$ cat config.mk
export PLATFORM = ihp-sg13g2
export DESIGN_NAME = alu_op_sequencer
export DESIGN_NICKNAME = d
export VERILOG_FILES = /design/src/rtl/alu_op_sequencer.sv
export SDC_FILE = /design/constraint.sdc
export NUM_CORES = 1
export LEC_CHECK = 0
export ABC_AREA = 1
export BUFFER_PORTS_ARGS = -buffer_cell sg13g2_buf_2
export CORE_UTILIZATION = 50
export CTS_CLUSTER_DIAMETER = 150
export DETAILED_ROUTE_END_ITERATION = 12
export GPL_TIMING_DRIVEN = 0
export PLACE_DENSITY = 0.85
export SLEW_MARGIN = 10
export SYNTH_ARGS = -nofsm -noshare
export SYNTH_HDL_FRONTEND = slang
export SYNTH_SLANG_ARGS = --single-unit
$ cat constraint.sdc
create_clock -name clk -period 2.7 [get_ports clk]
set_clock_uncertainty 0.05 [all_clocks]
set_input_delay 0.405 -clock clk [delete_from_list [all_inputs] [get_ports clk]]
set_output_delay 0.405 -clock clk [all_outputs]
set_load 0.02 [all_outputs]
$ cat src/rtl/alu_op_sequencer.sv
// ============================================================================
//  Module   : alu_op_sequencer
//  Purpose  : Valid/ready front end that drives a combinational N-bit ALU,
//             captures result/flags, keeps an accumulator and an op counter.
//  Revision : 1.0 - initial release
// ============================================================================
`timescale 1ns/1ps
`default_nettype none

module alu_op_sequencer #(
    parameter int N     = 4,
    parameter int CNT_W = 8
) (
    input  logic             clk,
    input  logic             rst_n,
    input  logic             req_valid,
    output logic             req_ready,
    input  logic [1:0]       req_op,
    input  logic [N-1:0]     req_a,
    input  logic [N-1:0]     req_b,
    input  logic             req_acc,
    input  logic             acc_clr,
    output logic [N-1:0]     alu_a,
    output logic [N-1:0]     alu_b,
    output logic [1:0]       alu_control,
    input  logic [N-1:0]     alu_result,
    input  logic [3:0]       alu_flags,
    output logic             rsp_valid,
    input  logic             rsp_ready,
    output logic [N-1:0]     rsp_result,
    output logic [3:0]       rsp_flags,
    output logic [N-1:0]     acc,
    output logic [CNT_W-1:0] op_count
);

    typedef enum logic [1:0] {
        S_IDLE = 2'd0,
        S_EXEC = 2'd1,
        S_RESP = 2'd2
    } state_t;

    state_t             r_state;
    logic               r_req_ready;
    logic               r_rsp_valid;
    logic [N-1:0]       r_alu_a;
    logic [N-1:0]       r_alu_b;
    logic [1:0]         r_alu_ctrl;
    logic [N-1:0]       r_rsp_result;
    logic [3:0]         r_rsp_flags;
    logic [N-1:0]       r_acc;
    logic [CNT_W-1:0]   r_op_count;
    logic [N-1:0]       w_acc_operand;

    // A clear in the accepting cycle wins over the old accumulator value.
    assign w_acc_operand = acc_clr ? '0 : r_acc;

    always_ff @(posedge clk or negedge rst_n) begin
        if (!rst_n) begin
            r_state      <= S_IDLE;
            r_req_ready  <= 1'b1;
            r_rsp_valid  <= 1'b0;
            r_alu_a      <= '0;
            r_alu_b      <= '0;
            r_alu_ctrl   <= '0;
            r_rsp_result <= '0;
            r_rsp_flags  <= '0;
            r_acc        <= '0;
            r_op_count   <= '0;
        end else begin
            case (r_state)
                S_IDLE: begin
                    if (acc_clr) begin
                        r_acc <= '0;
                    end
                    if (req_valid) begin
                        r_alu_ctrl  <= req_op;
                        r_alu_b     <= req_b;
                        r_alu_a     <= req_acc ? w_acc_operand : req_a;
                        r_state     <= S_EXEC;
                        r_req_ready <= 1'b0;
                    end
                end
                S_EXEC: begin
                    r_rsp_result <= alu_result;
                    r_rsp_flags  <= alu_flags;
                    r_acc        <= alu_result;
                    r_op_count   <= r_op_count + 1'b1;
                    r_state      <= S_RESP;
                    r_rsp_valid  <= 1'b1;
                end
                S_RESP: begin
                    if (rsp_ready) begin
                        r_state     <= S_IDLE;
                        r_rsp_valid <= 1'b0;
                        r_req_ready <= 1'b1;
                    end
                end
                default: begin
                    r_state     <= S_IDLE;
                    r_rsp_valid <= 1'b0;
                    r_req_ready <= 1'b1;
                end
            endcase
        end
    end

    // Handshake flags are dedicated flops so they never glitch on decode.
    assign req_ready   = r_req_ready;
    assign rsp_valid   = r_rsp_valid;
    assign alu_a       = r_alu_a;
    assign alu_b       = r_alu_b;
    assign alu_control = r_alu_ctrl;
    assign rsp_result  = r_rsp_result;
    assign rsp_flags   = r_rsp_flags;
    assign acc         = r_acc;
    assign op_count    = r_op_count;

endmodule

`default_nettype wire
==> metrics.txt, run 1 <==
WHS Path Cells=1; Reg-to-Reg Start=r_state[1]$_DFFE_PN0P_; Post-DP Area=3040 µm²; Num CTS Buffers=9; DRC errors left=0; #FFs+latches synth=34; post-route ant nets=0; post_cts resized=0; maximum buffer depth of the clock tree=2; synth unique cells=18; initial antenna violation count=0; Hold Path Class=register to register; Worst Tran Pin Value=0.229 ns; Starting DRT DRC Count=74; PD cells=589 nW/µm²; n_diodes=0; register-to-register setup slack=1.54 ns; cells on worst reg2reg path=6; number of setup buffers added after CTS=0; Pre-antenna DRT Iters=4; Worst-path clk slew=0.04 ns; Clock Sinks=34; hold buffer count at cts=0; crit path kind=register to register; Min-Delay Startpoint=op_count[7]$_DFFE_PN0P_; f_max=0.861 GHz; Final nets=217; reg-to-reg critical path endpoint=op_count[5]$_DFFE_PN0P_; post-synthesis mux area share=7.32%; Worst slew margin=90.9%; peak supply drop=0.00475 V; drt total wl=4.83 mm; first-pass GRT wire length=7.65 mm; Port Buf Inserts=55; synthesized area per cell=20.8 µm²; worst skew pair latency=0.21 ns; RSZ-0062 raised after global routing=false; Compound-Gate Fraction of Synth Area=8.41%; Area contributors post-synth=dfrbpq_1 (67%), mux2_1 (7.3%), inv_1 (4.8%), o21ai_1 (3.3%), a21oi_1 (2.9%); total chip power=1.88 mW; largest family of logic cells by synthesized area=simple AND/OR/NAND/NOR gates; post-synth top area share=67.2%; largest net degree at the start of global routing=9; Worst setup EP type=register; fin area=3200 µm²; setup TNS=0 ns; Slew Limit Fails=0; max-fanout violation count=0; chip height=105 µm; Initial Util=52.0%; Min Hold Slack=0.233 ns; routed length per instance=24.5 µm; Req. time, crit path=2.75 ns; post-synthesis simple-gate area fraction=8.64%; detailed-route via count=1044; vias per cell=5.30; num rows=18; Final Hold Vio Count=0; core area=4770 µm²; routability congestion estimate=0.545; Worst Hold Endpoint=op_count[7]$_DFFE_PN0P_; outcome=finished clean; CTS tree=done; XOR/XNOR Fraction of Synth Area=2.93%; clk root buf=buf_4; Die Area=11100 µm²; share of cells above drive strength 1=35.0%; max_cap viols=0; post-synthesis sequential area ratio=67.2%; io pins=56; Syn. warnings=1; Final min period=1.16 ns; Tapcell Cnt=0; fin crit share=43.0%; P&R area growth vs syn=29.1%; CP arrival=1.21 ns; Synth Instances=119; Total GRT Usage=6.53%; number of global-route vias before repair=1167; final setup vio count=0; largest area contributor in the netlist=dfrbpq_1; Post-DP HPWL=3.91 mm; Startpoint Class=register; htree depth=3; crit-path max FO=8; Post-Syn Nets=143; synthesized area=2480 µm²; Die Wd=105 µm; Pleak=118 nW; GRT overflow=0
synthesized netlist by cell type, drive strengths merged:
library cell and number:
dfrbpq 34, inv 23, mux2 10, nand2 9, o21ai 9, a21oi 8, a22oi 5, nand3 5
nor2 5, xnor2 4, nand4 2, buf 1, nand3b 1, nor2b 1, nor3 1, xor2 1
state kept, by name (all words and copies together), names as in the netlist:
register / cells
r_state: 2
alu_b: 4
alu_control: 2
acc: 4
req_ready: 1
rsp_flags: 4
rsp_result: 4
op_count: 8
rsp_valid: 1
alu_a: 4
placed cells by master, fill, tap and decap left out, drive strengths merged:
master | synthesis | final
a21oi | 8 | 8
a22oi | 5 | 5
buf | 1 | 73
dfrbpq | 34 | 34
inv | 23 | 29
mux2 | 10 | 10
nand2 | 9 | 9
nand3 | 5 | 5
nand3b | 1 | 1
nand4 | 2 | 2
nor2 | 5 | 5
nor2b | 1 | 1
nor3 | 1 | 1
o21ai | 9 | 9
xnor2 | 4 | 4
xor2 | 1 | 1
stage by stage:
stage | std cells | utilization (%) | setup slack (ns)
CTS | 197 | 67.1 | 1.55
global placement | 174 | 62.4 | 1.63
floorplan | 119 | - | 1.77
detailed placement | 182 | 63.7 | 1.45
finish | 197 | 67.1 | 1.54
global route | 197 | 67.1 | 1.44
worst max path at each step:
stage                                       from                       to  slack, ns  cells after the start
after detailed placement               req_valid     alu_b[1]$_DFFE_PN0P_       1.45                      5
after CTS                 r_state[1]$_DFFE_PN0P_  op_count[6]$_DFFE_PN0P_       1.55                      6
after global routing      r_state[1]$_DFFE_PN0P_  op_count[5]$_DFFE_PN0P_       1.44                      6
after floorplan                        req_valid     alu_b[0]$_DFFE_PN0P_       1.77                      3
after global placement                     rst_n     alu_a[1]$_DFFE_PN0P_       1.63                      1
final                     r_state[1]$_DFFE_PN0P_  op_count[5]$_DFFE_PN0P_       1.54                      6
worst max-delay path, cell delays in order (launching register included):
cell and delay [ns]:
dfrbpq_1 0.22, inv_2 0.04, nand2_2 0.05, buf_1 0.17
nor3_2 0.23, nand3_1 0.16, xnor2_1 0.12
cells by family after synthesis:
logic type      Yosys count
simple gates             24
flops                    34
compound gates           22
xor+xnor                  5
buf+inv                  24
mux                      10
layer usage:
layer,routed length (µm),global-route usage (%),vias up,share of wire [%]
Metal4,52,0,0,1.1
Metal3,2280,10.5,12,47
Metal5,0,0,-,0
Metal1,-,-,567,-
Metal2,2500,16.2,465,52
report_power, final:
part / total (mW) / internal (mW) / switching, mW
Combinational: 0.548 / 0.234 / 0.314
Sequential: 1.09 / 0.996 / 0.0946
Clock: 0.244 / 0.129 / 0.115
Total: 1.88 / 1.36 / 0.524
layout make-up:
type / count / area [µm²]
flip-flops and latches: 34 / 1670
fillers: 231 / 1570
multi-input cells: 61 / 677
repair buffers: 63 / 557
clock buffers: 9 / 131
inverters: 23 / 127
clock inverters: 6 / 32.7
plain buffers: 1 / 9.07
(Power assumes the default switching activity.)
==> run 2, diff against run 1 <==
Settings changed: CORE_UTILIZATION 50 to 49, PLACE_DENSITY 0.85 to 0.84.
Clock period 2.7 ns to 1.2 ns, I/O delays scaled along.
==> metrics.txt, run 2 (same netlist as run 1, synthesis figures left out) <==
RSZ-0062 raised after global routing=false; outcome=finished clean; fill cell count=251; maximum buffer depth of the clock tree=2; max-fanout violation count=0; Slowest-stage cell, CP=dfrbpq_1; Final nets=219; total chip power=4.24 mW; Hold Path Class=input pin to register; Total GRT Usage=6.32%; routed length per instance=24.4 µm; max_cap viols=0; Sw Share=27.7%; Pre-antenna DRT Iters=4; crit-path max cell delay=0.22 ns; Worst Tran Pin Value=0.229 ns; crit path cell chain=nor2_1 -> nand2_2 -> buf_2 -> buf_1 -> mux2_1; most common cell after layout, fill and taps aside=buf_2; io pins=56; peak supply drop=0.00855 V; Metal2 wire length=2.66 mm; fin crit share=91.3%; Startpoint Class=register; worst skew pair latency=0.22 ns; Metal4 Wirelength=30 µm; initial antenna violation count=0; Initial Util=51.6%; logic gate share of total power=29.0%; number of global-route vias before repair=1159; Post-DP HPWL=3.90 mm; Clock Sinks=34; Net Switching=1.17 mW; P&R area growth vs syn=29.9%; Starting DRT DRC Count=57; first-pass GRT wire length=7.46 mm; Metal3 Wirelength=2.17 mm; most frequent cells in the layout=buf_2 (56), dfrbpq_1 (34), inv_1 (28); num rows=18; hold buffer count at cts=0; CP top delay family=buffers and inverters; f_max=0.912 GHz; Final min period=1.10 ns; share of cells above drive strength 1=35.2%; GRT overflow=0; Num CTS Buffers=9; PD cells=1320 nW/µm²; drt total wl=4.86 mm; htree depth=3; setup TNS=0 ns; CP arrival=1.15 ns; Pleak=117 nW; detailed-route via count=1058; routability congestion estimate=0.512; Final Hold Vio Count=0; max reg flops=8; Int Pwr=3.07 mW; Slew Limit Fails=0; crit-path max FO=8; Req. time, crit path=1.25 ns; Reg power frac=57.9%; clk root buf=buf_4; final setup vio count=0; Die Wd=106 µm; chip height=106 µm; core area=4800 µm²; Worst-path clk slew=0.04 ns; DRC errors left=0; buffers and inverters on the worst path=2; CTS tree=done; Worst slew margin=90.9%; Clock Power Share=13.2%; crit path kind=register to register; n_diodes=0; Tapcell Cnt=0; largest net degree at the start of global routing=9; Worst setup EP type=register; Port Buf Inserts=55; vias per cell=5.32; post-route ant nets=0; Die Area=11300 µm²
## run 2: power by group through the flow
stage	registers (mW)	clock network, mW	logic (mW)
6_report	2.45	0.558	1.23
3_5_place_dp	2.47	0	1.24
4_1_cts	2.46	0.575	1.24
2_1_floorplan	2.70	0	0.438
3_3_place_gp	2.44	0	1.19
5_1_grt	2.51	0.628	1.34
## run 2: timing repair
item / in CTS / in global routing
gates resized for setup: 0 / 2
setup buffers: 0 / 2
setup endpoints to repair: 0 / 12
## run 2: worst paths after layout
kind	to	depth (start not counted)	startpoint	slack [ns]
worst max-delay path	alu_b[1]$_DFFE_PN0P_	5	r_state[1]$_DFFE_PN0P_	0.10
worst min-delay path	acc[2]$_DFFE_PN0P_	3	alu_result[2]	0.09
worst max register to register	alu_b[1]$_DFFE_PN0P_	5	r_state[1]$_DFFE_PN0P_	0.10
worst min register to register	op_count[7]$_DFFE_PN0P_	1	op_count[7]$_DFFE_PN0P_	0.24
max in group asynchronous	rsp_valid$_DFFE_PN0P_	4	rst_n	0.31
min in group asynchronous	alu_control[0]$_DFFE_PN0P_	2	rst_n	0.25
## run 2: final cells by class
cell class | instances | area, µm² | share of cell area [%]
Sequential cell | 34 | 1670 | 51.7
Clock inverter | 6 | 32.7 | 1.01
Multi-Input combinational cell | 61 | 677 | 21.0
Buffer | 1 | 9.07 | 0.282
Clock buffer | 9 | 131 | 4.06
Inverter | 23 | 127 | 3.94
Timing Repair Buffer | 65 | 579 | 18.0
## run 2: worst register-to-register path: stages, from the launching register on
cell and delay (ns):
dfrbpq_1 0.22, nor2_1 0.12, nand2_2 0.14, buf_2 0.12, buf_1 0.16, mux2_1 0.17
## run 2: through the flow
stage	cells	instance area [µm²]	setup slack, ns	hold WS (ns)	util, %
2_1_floorplan	119	2480	0.269	0.227	-
3_3_place_gp	174	2980	0.174	0.222	62.0
3_5_place_dp	182	3040	0.0345	0.230	63.2
4_1_cts	197	3200	0.0259	0.0811	66.6
5_1_grt	199	3220	0.00921	0.0811	67.1
6_report	199	3220	0.104	0.0852	67.1
## run 2: layer usage
layer | GRT usage (%) | part of all wire [%]
Metal2 | 16.5 | 55
Metal3 | 9.63 | 45
Metal4 | 0 | 0.62
Metal5 | 0 | 0
